`config.mk`:
```
export PLATFORM = ihp-sg13g2
export DESIGN_NAME = ctrl_spi_out_flat
export DESIGN_NICKNAME = d
export VERILOG_FILES = /design/src/rtl/ctrl_spi_out_if.sv /design/src/rtl/ctrl_spi_out.sv /design/src/flat_wrapper.sv
export SDC_FILE = /design/constraint.sdc
export NUM_CORES = 1
export LEC_CHECK = 0
export ABC_AREA = 1
export CAP_MARGIN = 20
export CORE_MARGIN = 20
export CORE_UTILIZATION = 45
export CTS_CLUSTER_DIAMETER = 150
export DETAILED_ROUTE_END_ITERATION = 6
export DONT_BUFFER_PORTS = 1
export MAX_ROUTING_LAYER = Metal4
export PLACE_DENSITY = 0.59
export SLEW_MARGIN = 30
export SYNTH_ARGS = -nofsm -noshare
export SYNTH_HDL_FRONTEND = slang
export SYNTH_SLANG_ARGS = --single-unit
```
`constraint.sdc`:
```
create_clock -name i_clock -period 1.47 [get_ports i_clock]
set_clock_uncertainty 0.05 [all_clocks]
set_input_delay 0.147 -clock i_clock [delete_from_list [all_inputs] [get_ports i_clock]]
set_output_delay 0.147 -clock i_clock [all_outputs]
set_load 0.005 [all_outputs]
```
`src/rtl/ctrl_spi_out_if.sv`:
```
// ctrl_spi_out_if
//   Bundles the request and SPI-line signals of the control-word SPI
//   transmitter (ctrl_spi_out).
//   Request side: i_data0 / i_data1 (16-bit words), i_send (start request).
//   Status side:  o_busy (frame in progress), o_done (one-cycle pulse at CS rise).
//   SPI lines:    o_SPI_CS (active low), o_SPI_clock (SCK, idles low),
//                 o_SPI_data (MOSI).
//   Modports: master = the block requesting frames, slave = the transmitter.
interface ctrl_spi_out_if;
  logic [15:0] i_data0;
  logic [15:0] i_data1;
  logic        i_send;
  logic        o_busy;
  logic        o_done;
  logic        o_SPI_CS;
  logic        o_SPI_clock;
  logic        o_SPI_data;

  modport master (
    output i_data0, i_data1, i_send,
    input  o_busy, o_done, o_SPI_CS, o_SPI_clock, o_SPI_data
  );

  modport slave (
    input  i_data0, i_data1, i_send,
    output o_busy, o_done, o_SPI_CS, o_SPI_clock, o_SPI_data
  );
endinterface

```
`src/rtl/ctrl_spi_out.sv`:
```
// ctrl_spi_out
//   SPI mode-0 master transmitter for the control-word link into the
//   oscillator FPGA. One request sends {i_data0, i_data1} MSB-first under a
//   single active-low chip select, then keeps CS high for a minimum gap
//   before accepting the next request.
//
//   Optional feature macro: CTRL_SPI_CHECKWORD_EN
//     defined   -> a third word (i_data0 ^ i_data1) is appended, 48-bit frame.
//     undefined -> 32-bit frame, no XOR logic.
//
//   Parameters:
//     CLK_DIV  SCK half-period in i_clock cycles (>=1)
//     CS_SETUP cycles from CS falling to first SCK rise (>=1)
//     CS_HOLD  cycles from last SCK fall to CS rise (>=1)
//     CS_GAP   CS-high cycles after a frame before o_busy drops (>=0)
//
//   Ports:
//     i_clock  system clock
//     rstn     asynchronous active-low reset (aborts any frame, no o_done)
//     bus      ctrl_spi_out_if.slave: i_data0, i_data1, i_send in;
//              o_busy, o_done, o_SPI_CS, o_SPI_clock, o_SPI_data out
//
//   All outputs come straight from registers, so the SPI lines are glitch
//   free. i_send is only looked at in IDLE; requests while busy are dropped.
module ctrl_spi_out #(
  parameter int CLK_DIV  = 4,
  parameter int CS_SETUP = 4,
  parameter int CS_HOLD  = 4,
  parameter int CS_GAP   = 8
) (
  input  logic          i_clock,
  input  logic          rstn,
  ctrl_spi_out_if.slave bus
);

  localparam logic [2:0] ST_IDLE     = 3'd0;
  localparam logic [2:0] ST_SETUP    = 3'd1;
  localparam logic [2:0] ST_SCK_HIGH = 3'd2;
  localparam logic [2:0] ST_SCK_LOW  = 3'd3;
  localparam logic [2:0] ST_HOLD     = 3'd4;
  localparam logic [2:0] ST_GAP      = 3'd5;

`ifdef CTRL_SPI_CHECKWORD_EN
  localparam int FRAME_BITS = 48;
`else
  localparam int FRAME_BITS = 32;
`endif

  // Phase counter must be able to count the longest of the timed phases.
  localparam int PH_MAX_A = (CLK_DIV > CS_SETUP) ? CLK_DIV : CS_SETUP;
  localparam int PH_MAX_B = (CS_HOLD > CS_GAP) ? CS_HOLD : CS_GAP;
  localparam int PH_MAX   = (PH_MAX_A > PH_MAX_B) ? PH_MAX_A : PH_MAX_B;
  localparam int PH_W     = $clog2(PH_MAX + 1);

  // Each phase is loaded with (length - 1) and ends when the counter is 0,
  // so a phase of length L occupies exactly L cycles.
  localparam logic [PH_W-1:0] SETUP_LOAD = PH_W'(CS_SETUP - 1);
  localparam logic [PH_W-1:0] DIV_LOAD   = PH_W'(CLK_DIV - 1);
  localparam logic [PH_W-1:0] HOLD_LOAD  = PH_W'(CS_HOLD - 1);
  localparam logic [PH_W-1:0] GAP_LOAD   = PH_W'((CS_GAP > 0) ? CS_GAP - 1 : 0);

  logic [2:0]            state_reg, state_next;
  logic [PH_W-1:0]       phase_reg, phase_next;
  logic [5:0]            bits_reg, bits_next;
  logic [FRAME_BITS-1:0] shift_reg, shift_next;
  logic                  busy_reg, busy_next;
  logic                  done_reg, done_next;
  logic                  cs_reg, cs_next;
  logic                  sck_reg, sck_next;

  logic [FRAME_BITS-1:0] frame_word;

`ifdef CTRL_SPI_CHECKWORD_EN
  logic [15:0] check_word;
  genvar gi;
  for (gi = 0; gi < 16; gi++) begin : g_check_word
    assign check_word[gi] = bus.i_data0[gi] ^ bus.i_data1[gi];
  end
  assign frame_word = {bus.i_data0, bus.i_data1, check_word};
`else
  assign frame_word = {bus.i_data0, bus.i_data1};
`endif

  always_comb begin
    state_next = state_reg;
    phase_next = phase_reg;
    bits_next  = bits_reg;
    shift_next = shift_reg;
    busy_next  = busy_reg;
    done_next  = 1'b0;
    cs_next    = cs_reg;
    sck_next   = sck_reg;

    case (state_reg)
      ST_IDLE: begin
        if (bus.i_send) begin
          shift_next = frame_word;
          bits_next  = 6'(FRAME_BITS);
          busy_next  = 1'b1;
          cs_next    = 1'b0;
          phase_next = SETUP_LOAD;
          state_next = ST_SETUP;
        end
      end

      ST_SETUP: begin
        if (phase_reg == '0) begin
          sck_next   = 1'b1;
          phase_next = DIV_LOAD;
          state_next = ST_SCK_HIGH;
        end else begin
          phase_next = phase_reg - 1'b1;
        end
      end

      ST_SCK_HIGH: begin
        if (phase_reg == '0) begin
          // Falling edge: present the next bit. Zeros are shifted in, so
          // MOSI is 0 after the last bit without any extra logic.
          sck_next   = 1'b0;
          shift_next = {shift_reg[FRAME_BITS-2:0], 1'b0};
          bits_next  = bits_reg - 6'd1;
          if (bits_reg == 6'd1) begin
            // The hold time starts at the last falling edge, so the final
            // low half-period is replaced by the CS hold phase.
            phase_next = HOLD_LOAD;
            state_next = ST_HOLD;
          end else begin
            phase_next = DIV_LOAD;
            state_next = ST_SCK_LOW;
          end
        end else begin
          phase_next = phase_reg - 1'b1;
        end
      end

      ST_SCK_LOW: begin
        if (phase_reg == '0) begin
          sck_next   = 1'b1;
          phase_next = DIV_LOAD;
          state_next = ST_SCK_HIGH;
        end else begin
          phase_next = phase_reg - 1'b1;
        end
      end

      ST_HOLD: begin
        if (phase_reg == '0) begin
          cs_next   = 1'b1;
          done_next = 1'b1;
          if (CS_GAP == 0) begin
            // No gap: busy drops together with the CS rise / done pulse.
            busy_next  = 1'b0;
            state_next = ST_IDLE;
          end else begin
            phase_next = GAP_LOAD;
            state_next = ST_GAP;
          end
        end else begin
          phase_next = phase_reg - 1'b1;
        end
      end

      ST_GAP: begin
        if (phase_reg == '0) begin
          busy_next  = 1'b0;
          state_next = ST_IDLE;
        end else begin
          phase_next = phase_reg - 1'b1;
        end
      end

      default: begin
        state_next = ST_IDLE;
        busy_next  = 1'b0;
        cs_next    = 1'b1;
        sck_next   = 1'b0;
        shift_next = '0;
      end
    endcase
  end

  always_ff @(posedge i_clock or negedge rstn) begin
    if (!rstn) begin
      state_reg <= ST_IDLE;
      phase_reg <= '0;
      bits_reg  <= '0;
      shift_reg <= '0;
      busy_reg  <= 1'b0;
      done_reg  <= 1'b0;
      cs_reg    <= 1'b1;
      sck_reg   <= 1'b0;
    end else begin
      state_reg <= state_next;
      phase_reg <= phase_next;
      bits_reg  <= bits_next;
      shift_reg <= shift_next;
      busy_reg  <= busy_next;
      done_reg  <= done_next;
      cs_reg    <= cs_next;
      sck_reg   <= sck_next;
    end
  end

  assign bus.o_busy      = busy_reg;
  assign bus.o_done      = done_reg;
  assign bus.o_SPI_CS    = cs_reg;
  assign bus.o_SPI_clock = sck_reg;
  assign bus.o_SPI_data  = shift_reg[FRAME_BITS-1];

endmodule
```
`src/flat_wrapper.sv`:
```
// flat-port wrapper written by rule: the top's interface ports become plain ports
module ctrl_spi_out_flat 
#(
  parameter int CLK_DIV  = 4,
  parameter int CS_SETUP = 4,
  parameter int CS_HOLD  = 4,
  parameter int CS_GAP   = 8
)
  (i_clock, rstn, bus_i_data0, bus_i_data1, bus_i_send, bus_o_busy, bus_o_done, bus_o_SPI_CS, bus_o_SPI_clock, bus_o_SPI_data);
  ctrl_spi_out_if bus_i ();
  input  logic i_clock;
  input  logic rstn;
  input wire logic [$bits(bus_i.i_data0)-1:0] bus_i_data0;
  input wire logic [$bits(bus_i.i_data1)-1:0] bus_i_data1;
  input wire logic [$bits(bus_i.i_send)-1:0] bus_i_send;
  output wire logic [$bits(bus_i.o_busy)-1:0] bus_o_busy;
  output wire logic [$bits(bus_i.o_done)-1:0] bus_o_done;
  output wire logic [$bits(bus_i.o_SPI_CS)-1:0] bus_o_SPI_CS;
  output wire logic [$bits(bus_i.o_SPI_clock)-1:0] bus_o_SPI_clock;
  output wire logic [$bits(bus_i.o_SPI_data)-1:0] bus_o_SPI_data;
  assign bus_i.i_data0 = bus_i_data0;
  assign bus_i.i_data1 = bus_i_data1;
  assign bus_i.i_send = bus_i_send;
  assign bus_o_busy = bus_i.o_busy;
  assign bus_o_done = bus_i.o_done;
  assign bus_o_SPI_CS = bus_i.o_SPI_CS;
  assign bus_o_SPI_clock = bus_i.o_SPI_clock;
  assign bus_o_SPI_data = bus_i.o_SPI_data;
  ctrl_spi_out #(.CLK_DIV(CLK_DIV), .CS_SETUP(CS_SETUP), .CS_HOLD(CS_HOLD), .CS_GAP(CS_GAP)) u_core (.i_clock(i_clock), .rstn(rstn), .bus(bus_i));
endmodule
```
# == After elaboration in Yosys (flattened, before gate mapping) ==
# Index checks and enable logic that the tools add are counted.
# op_classes
n_addsub,2
mux,27
n_eq_ne,12
bitwise_logic,4
reduce_logical,17
# op_table
operator,count
32-bit case mux with 3 select lines,1
32-bit two-way mux,2
3-bit two-way mux,6
3-bit AND reduction,6
4-bit two-way mux,4
4-bit case mux with 4 select lines,1
3-bit case mux with 5 select lines,1
6-bit two-way mux,2
6-bit case mux with 2 select lines,1
4-bit OR reduction,3
1-bit case mux with 3 select lines,3
2-bit by 1-bit != test with 1-bit output (second input constant),4
3-bit by 2-bit == test with 1-bit output (second input constant),2
3-bit == test (second input constant),2
6-bit by 1-bit == test with 1-bit output (second input constant),1
1-bit two-way mux,6
3-bit OR reduction,2
6-bit by 1-bit subtractor with 6-bit output (second input constant),1
5-bit AND reduction,1
4-bit zero test,1
2-bit != test (second input constant),2
1-bit inverter,4
4-bit nonzero test,1
4-bit by 1-bit subtractor with 4-bit output (second input constant),1
other kinds (4),4
# word_totals
word_cells,70
in_bits,35
ff_bits,49

# == Logic depth before layout (Yosys ltp) ==
# Gate-level depths: netlist of the first run.
# depth
word_depth,4
mapped_depth,9
depth_no_buf,7

# == Worst setup path before layout of the first run ==
# Ideal clock, no wire load.
# synth_timing
kind,reg2reg
startpoint,reg u_core.state_reg[1]
endpoint,reg u_core.shift_reg[31]
setup_slack_ns,0.391
period_less_slack_ns,1.079
path_stages_with_launch,10
n_path_buf,2
arrival_ns,0.910
path_cell_list,dfrbpq_1 > nor2_2 > nand2_1 > buf_2 > nor2_2 > a21oi_2 > nand2_2 > buf_8 > nand2_2 > nand2_1
# synth_between
elab_chain_len,4
word_cells_on_any_way,12
# synth_lines
item,line,rtl
start: declaration,ctrl_spi_out.sv:62,"logic [2:0] state_reg, state_next;"
start signal: assignment,ctrl_spi_out.sv:194,state_reg <= state_next;
"3-bit by 1-bit == test with 1-bit output, or another cell as far along",ctrl_spi_out.sv:94,case (state_reg)
4-bit OR reduction (no line),-,
1-bit inverter (no line),-,
3-bit AND reduction (no line),-,
end signal: assignment,ctrl_spi_out.sv:197,shift_reg <= shift_next;
end: declaration,ctrl_spi_out.sv:65,"logic [FRAME_BITS-1:0] shift_reg, shift_next;"
# Several ways; a longest one is shown, not always the timed one.
# A chain may end at the register's enable or synchronous reset.

# == Worst setup path after layout of the first run ==
# layout_timing
startpoint,reg u_core.state_reg[1]
endpoint,reg u_core.shift_reg[15]
# Same word-level chain as after synthesis.

==> flow_metrics.env, run 1 <==
export IMPL_gp_congestion=0.593
export IMPL_dieArea_mm2=0.0215
export IMPL_p_sw_mw=1.79
export IMPL_via_per_inst=5.54
export IMPL_die_w_um=147
export IMPL_grt_usage_pct=8.34
export IMPL_synth_comb_area_leader="simple AND/OR/NAND/NOR gates"
export IMPL_ios=40
export IMPL_crit_fanout=8
export IMPL_worst_pin_slew_ps=244
export IMPL_metal4_wirelength_um=45
export IMPL_path_clk_slew_ps=50
export IMPL_cts_tree="done"
export IMPL_slew_headroom_pct=90.3
export IMPL_clkPwrFrac_pct=10.7
export IMPL_cap_violations=0
export IMPL_p_comb_share_pct=37.0
export IMPL_end_kind="flip-flop"
export IMPL_routed_wl_metal3_um=4330
export IMPL_grt_start_max_net_pins=34
export IMPL_synth_warnings=1
export IMPL_cts_hold_buf=3
export IMPL_final_cell_mix="nand2_1 (128), inv_1 (56), dfrbpq_1 (49), nand3_1 (41), o21ai_1 (36)"
export IMPL_power_density_mw_per_mm2=950
export IMPL_synth_seq_cells=49
export IMPL_cell_internal_pwr_mw=3.34
export IMPL_drv_fanout=0
export IMPL_nWellTaps=0
export IMPL_yosysUniqueCellTypes=21
export IMPL_regArea_mm2=0.00240
export IMPL_antenna_cells=0
export IMPL_root_buffer="buf_4"
export IMPL_place_area_mm2=0.00513
export IMPL_r2r_cells=8
export IMPL_num_vias=2333
export IMPL_finalCritPeriodShare_pct=91.3
export IMPL_report_final_slew_viol_count=0
export IMPL_critPathLaunchType="flip-flop"
export IMPL_synth_compound_area_share_pct=8.34
export IMPL_cts_setup_buffers=0
export IMPL_synthXorXnorAreaFrac_pct=0.284
export IMPL_power_share_sequential_pct=52.3
export IMPL_synth_area_mm2=0.00511
export IMPL_multiInputGateArea_mm2=0.00225
export IMPL_hold_violations=0
export IMPL_critical_path_class="reg -> reg"
export IMPL_setup_slack_ps=128
export IMPL_fillCellCount=662
export IMPL_clk_latency_ps=240
export IMPL_max_freq_mhz=745
export IMPL_setup_tns_ps=0
export IMPL_antenna_found_initial=0
export IMPL_wl_metal2_um=5060
export IMPL_synth_simple_area_share_pct=35.3
export IMPL_drc_errors=0
export IMPL_synthMuxAreaShare_pct=0
export IMPL_synthCells=384
export IMPL_yosysTopAreaCell="dfrbpq_1"
export IMPL_nNetsFinal=451
export IMPL_hp_class="in -> reg"
export IMPL_syn_avg_cell_area_um2=13.3
export IMPL_grt_pass1_vias=2479
export IMPL_post_cts_resized=0
export IMPL_cp_data_required_time_ps=1540
export IMPL_postRouteAntennaNets=0
export IMPL_finalSetupViolations=0
export IMPL_period_minus_slack_ps=1340
export IMPL_place_hpwl_um=6520
export IMPL_yosysSeqAreaShare_pct=46.9
export IMPL_whs_path_depth=3
export IMPL_portBuffers=0
export IMPL_dp_cells=394
export IMPL_grt_first_pass_wirelength_um=14900
export IMPL_critPathArrivalTime_ps=1410
export IMPL_synth_area_leaders="dfrbpq_1 (47%), nand2_1 (18%), nand3_1 (7.3%), nand2_2 (6.6%), o21ai_1 (6.4%)"
export IMPL_p_leak_nw=357
export IMPL_clockBufferDepth=2
export IMPL_p_sw_share_pct=34.8
export IMPL_ir_drop_uv=26600
export IMPL_largest_reg_flops=32
export IMPL_rsz0062_at_grt="no"
export IMPL_grt_overflow=0
export IMPL_drive_gt1_share_pct=10.9
export IMPL_clkSinkCount=49
export IMPL_cts_max_level=3
export IMPL_status="finished, final reports clean"
export IMPL_detail_route_wl_per_cell_um=22.4
export IMPL_final_area_mm2=0.00540
export IMPL_cts_made_buffers=9
export IMPL_final_common_cell="nand2_1"
export IMPL_fp_row_count=27
export IMPL_drtPass1Iterations=4
export IMPL_die_y_um=147
export IMPL_instances_no_fill=421
export IMPL_synth_fp_nets=419
export IMPL_finalWirelength_um=9440
export IMPL_dpl_worst_slack_ps=135
export IMPL_core_area_mm2=0.0108
export IMPL_yosysTopAreaCellShare_pct=46.9
export IMPL_first_iter_violations=92
export IMPL_start_util_pct=47.2
export IMPL_area_delta_synth_final_pct=5.68
[area by class of cell]
class	instances	area share, %
flip-flops and latches	49	44.4
multi-input cells	267	41.6
clock inverters	7	0.705
clock buffers	9	2.42
inverters	50	5.07
repair buffers	39	5.78
[per-layer routing]
layer | global-route usage, % | vias up | share of wire (%)
Metal5 | - | - | 0
Metal4 | 0 | 0 | 0.48
Metal3 | 9.90 | 9 | 46
Metal1 | - | 1300 | -
Metal2 | 14.6 | 1024 | 54
[power by group through the flow]
stage          clock network (mW)  logic (mW)  registers [mW]
2_1_floorplan                   0        1.53            2.66
3_3_place_gp                    0        1.87            2.71
3_5_place_dp                    0        1.89            2.71
4_1_cts                     0.562        1.91            2.69
5_1_grt                     0.612        2.17            2.72
6_report                    0.548        1.90            2.69
[cells in the mapped netlist]
cell type and instances:
nor2_2 3, nand2b_1 1, nor3_1 2, a22oi_1 2, buf_2 2, inv_1 49, nand3b_1 1, o21ai_1 36
buf_8 3, dfrbpq_1 49, xnor2_1 1, nor2_1 12, buf_1 12, nand2_1 128, a21oi_1 7, nor2b_1 1
inv_2 1, nand3_1 41, buf_4 1, nand2_2 31, a21oi_2 1
[per-stage QoR]
stage	power (mW)	hold WS [ps]	util, %
after floorplan	4.19	194	-
after global placement	4.58	212	47.4
after detailed placement	4.60	216	47.4
after CTS	5.17	40.6	49.4
after global routing	5.50	43.1	49.9
final	5.13	45.5	49.9
[final timing paths]
check / to / slack (ps) / from
hold reg to reg: u_core.phase_reg[3]$_DFFE_PN0P_ / 230 / u_core.phase_reg[3]$_DFFE_PN0P_
max in group asynchronous: u_core.bits_reg[0]$_DFFE_PN0P_ / 250 / rstn
setup / recovery: u_core.shift_reg[15]$_DFFE_PN0P_ / 130 / u_core.state_reg[1]$_DFFE_PN0P_
hold / removal: u_core.shift_reg[0]$_DFFE_PN0P_ / 50 / bus_i_data1[0]
min in group asynchronous: u_core.shift_reg[9]$_DFFE_PN0P_ / 410 / rstn
setup reg to reg: u_core.shift_reg[15]$_DFFE_PN0P_ / 130 / u_core.state_reg[1]$_DFFE_PN0P_
[critical path, stage by stage, from the launching register on]
cell      delay [ps]
dfrbpq_1         260
inv_1             50
nor3_1           170
buf_1            200
buf_1            200
nand2_1           80
o21ai_1           50
nand3_1          100
nand2_1           50
[cells by family after synthesis]
kind of cell / after synthesis
flip-flops: 49
AND/OR/NAND/NOR: 220
AO/OA/AOI/OAI: 46
XOR/XNOR: 1
buffers and inverters: 68
Power figures use the tool's default switching activity.
==> inputs of run 2 (changes only) <==
==> constraint.sdc (replaced) <==
create_clock -name i_clock -period 1.47 [get_ports i_clock]
set_clock_uncertainty 0.05 [all_clocks]
set_input_delay 0.0735 -clock i_clock [delete_from_list [all_inputs] [get_ports i_clock]]
set_output_delay 0.0735 -clock i_clock [all_outputs]
set_load 0.005 [all_outputs]
==> run 2 against run 1 <==
Routed wire length fell by 0.40%. Critical path type unchanged. Via count grew 4.1%. Register-to-register slack gained 40 ps. Worst setup slack improved by 44 ps. The flow now finishes with violations (max-fanout violations). Utilization rose by 3.1 points. Flip-flop and latch count unchanged. Power rose by 0.74%.
==> flow_metrics.env, run 2 (synthesized netlist as in run 1, its figures left out) <==
export IMPL_grt_overflow=0
export IMPL_rsz0062_at_grt="no"
export IMPL_p_leak_nw=345
export IMPL_hold_violations=0
export IMPL_first_iter_violations=107
export IMPL_setup_tns_ps=0
export IMPL_core_area_mm2=0.0108
export IMPL_gp_congestion=0.593
export IMPL_grt_usage_pct=8.50
export IMPL_cts_setup_buffers=0
export IMPL_via_per_inst=5.58
export IMPL_finalCritPeriodShare_pct=88.3
export IMPL_cts_tree="done"
export IMPL_root_buffer="buf_4"
export IMPL_drv_fanout=1
export IMPL_period_minus_slack_ps=1300
export IMPL_clockBufferDepth=2
export IMPL_crit_fanout=8
export IMPL_dieArea_mm2=0.0215
export IMPL_drc_errors=0
export IMPL_path_clk_slew_ps=50
export IMPL_cts_max_level=3
export IMPL_grt_start_max_net_pins=50
export IMPL_detail_route_wl_per_cell_um=21.6
export IMPL_finalWirelength_um=9400
export IMPL_antenna_found_initial=0
export IMPL_end_kind="flip-flop"
export IMPL_num_vias=2428
export IMPL_area_delta_synth_final_pct=12.2
export IMPL_nWellTaps=0
export IMPL_ir_drop_uv=25600
export IMPL_power_density_mw_per_mm2=901
export IMPL_nNetsFinal=465
export IMPL_grt_first_pass_wirelength_um=15300
export IMPL_start_util_pct=47.2
export IMPL_critical_path_class="reg -> reg"
export IMPL_hp_class="in -> reg"
export IMPL_status="finished with violations"
export IMPL_drive_gt1_share_pct=11.0
export IMPL_postRouteAntennaNets=0
export IMPL_cap_violations=0
export IMPL_cp_data_required_time_ps=1540
export IMPL_slew_headroom_pct=90.1
export IMPL_worst_pin_slew_ps=249
export IMPL_portBuffers=0
export IMPL_instances_no_fill=435
export IMPL_critPathLaunchType="flip-flop"
export IMPL_holdWs_ps=5.82
export IMPL_drtPass1Iterations=4
export IMPL_die_w_um=147
export IMPL_violations="max-fanout violations"
export IMPL_finalSetupViolations=0
export IMPL_final_util_pct=53.0
export IMPL_report_final_slew_viol_count=0
export IMPL_cts_made_buffers=9
export IMPL_fp_row_count=27
export IMPL_place_hpwl_um=6520
export IMPL_fillCellCount=635
export IMPL_clk_latency_ps=230
export IMPL_clkSinkCount=49
export IMPL_largest_reg_flops=32
export IMPL_critPathArrivalTime_ps=1360
export IMPL_final_common_cell="nand2_1"
export IMPL_grt_pass1_vias=2572
export IMPL_ios=40
export IMPL_dp_cells=394
export IMPL_final_cell_mix="nand2_1 (128), inv_1 (56), dfrbpq_1 (49), nand3_1 (41), o21ai_1 (36)"
export IMPL_power_mw=5.17
export IMPL_reg2reg_setup_slack_ps=170
export IMPL_die_y_um=147
export IMPL_max_freq_mhz=770
export IMPL_antenna_cells=0
[run 2: worst max-delay path, cell delays in order (launching register included)]
cell and delay (ps):
dfrbpq_1 260, inv_1 50, nor3_1 180, buf_2 170, buf_1 190, nand2_1 80, o21ai_1 50, nand3_1 90
nand2_1 50
[run 2: worst paths after layout]
kind / startpoint / endpoint / depth (start not counted)
worst max-delay path: u_core.state_reg[1]$_DFFE_PN0P_ / u_core.shift_reg[17]$_DFFE_PN0P_ / 8
worst min-delay path: bus_i_data1[3] / u_core.shift_reg[3]$_DFFE_PN0P_ / 4
worst max register to register: u_core.state_reg[1]$_DFFE_PN0P_ / u_core.shift_reg[17]$_DFFE_PN0P_ / 8
worst min register to register: u_core.phase_reg[3]$_DFFE_PN0P_ / u_core.phase_reg[3]$_DFFE_PN0P_ / 2
max in group asynchronous: rstn / u_core.shift_reg[14]$_DFFE_PN0P_ / 2
min in group asynchronous: rstn / u_core.bits_reg[3]$_DFFE_PN0P_ / 2
[run 2: stage by stage]
| step | setup slack (ps) | area, µm² |
|---|---|---|
| after floorplan | 391 | 5110 |
| after global placement | 182 | 5130 |
| after detailed placement | 135 | 5130 |
| after CTS | 116 | 5660 |
| after global routing | 36.0 | 5740 |
| final | 171 | 5740 |
[run 2: routing by layer]
layer	wire (µm)	GRT usage, %
Metal2	5100	15.3
Metal3	4220	9.79
Metal4	81	0
Metal5	0	-
[run 2: layout make-up]
cell class | count | area, µm² | area share (%)
Clock buffer | 9 | 131 | 2.28
Multi-Input combinational cell | 267 | 2250 | 39.2
Sequential cell | 49 | 2400 | 41.9
Inverter | 50 | 274 | 4.78
Timing Repair Buffer | 53 | 644 | 11.2
Clock inverter | 7 | 38.1 | 0.664
[run 2: power by group]
group / internal, mW / switching [mW]
clock: 0.240 / 0.304
sequential: 2.48 / 0.209
combinational: 0.663 / 1.28
[run 2: timing repair]
item,4_1_cts,5_1_grt
endpoints found under the setup margin,0,1
hold buffers,22,3
hold endpoints to repair,72,50
gates resized for setup,0,1
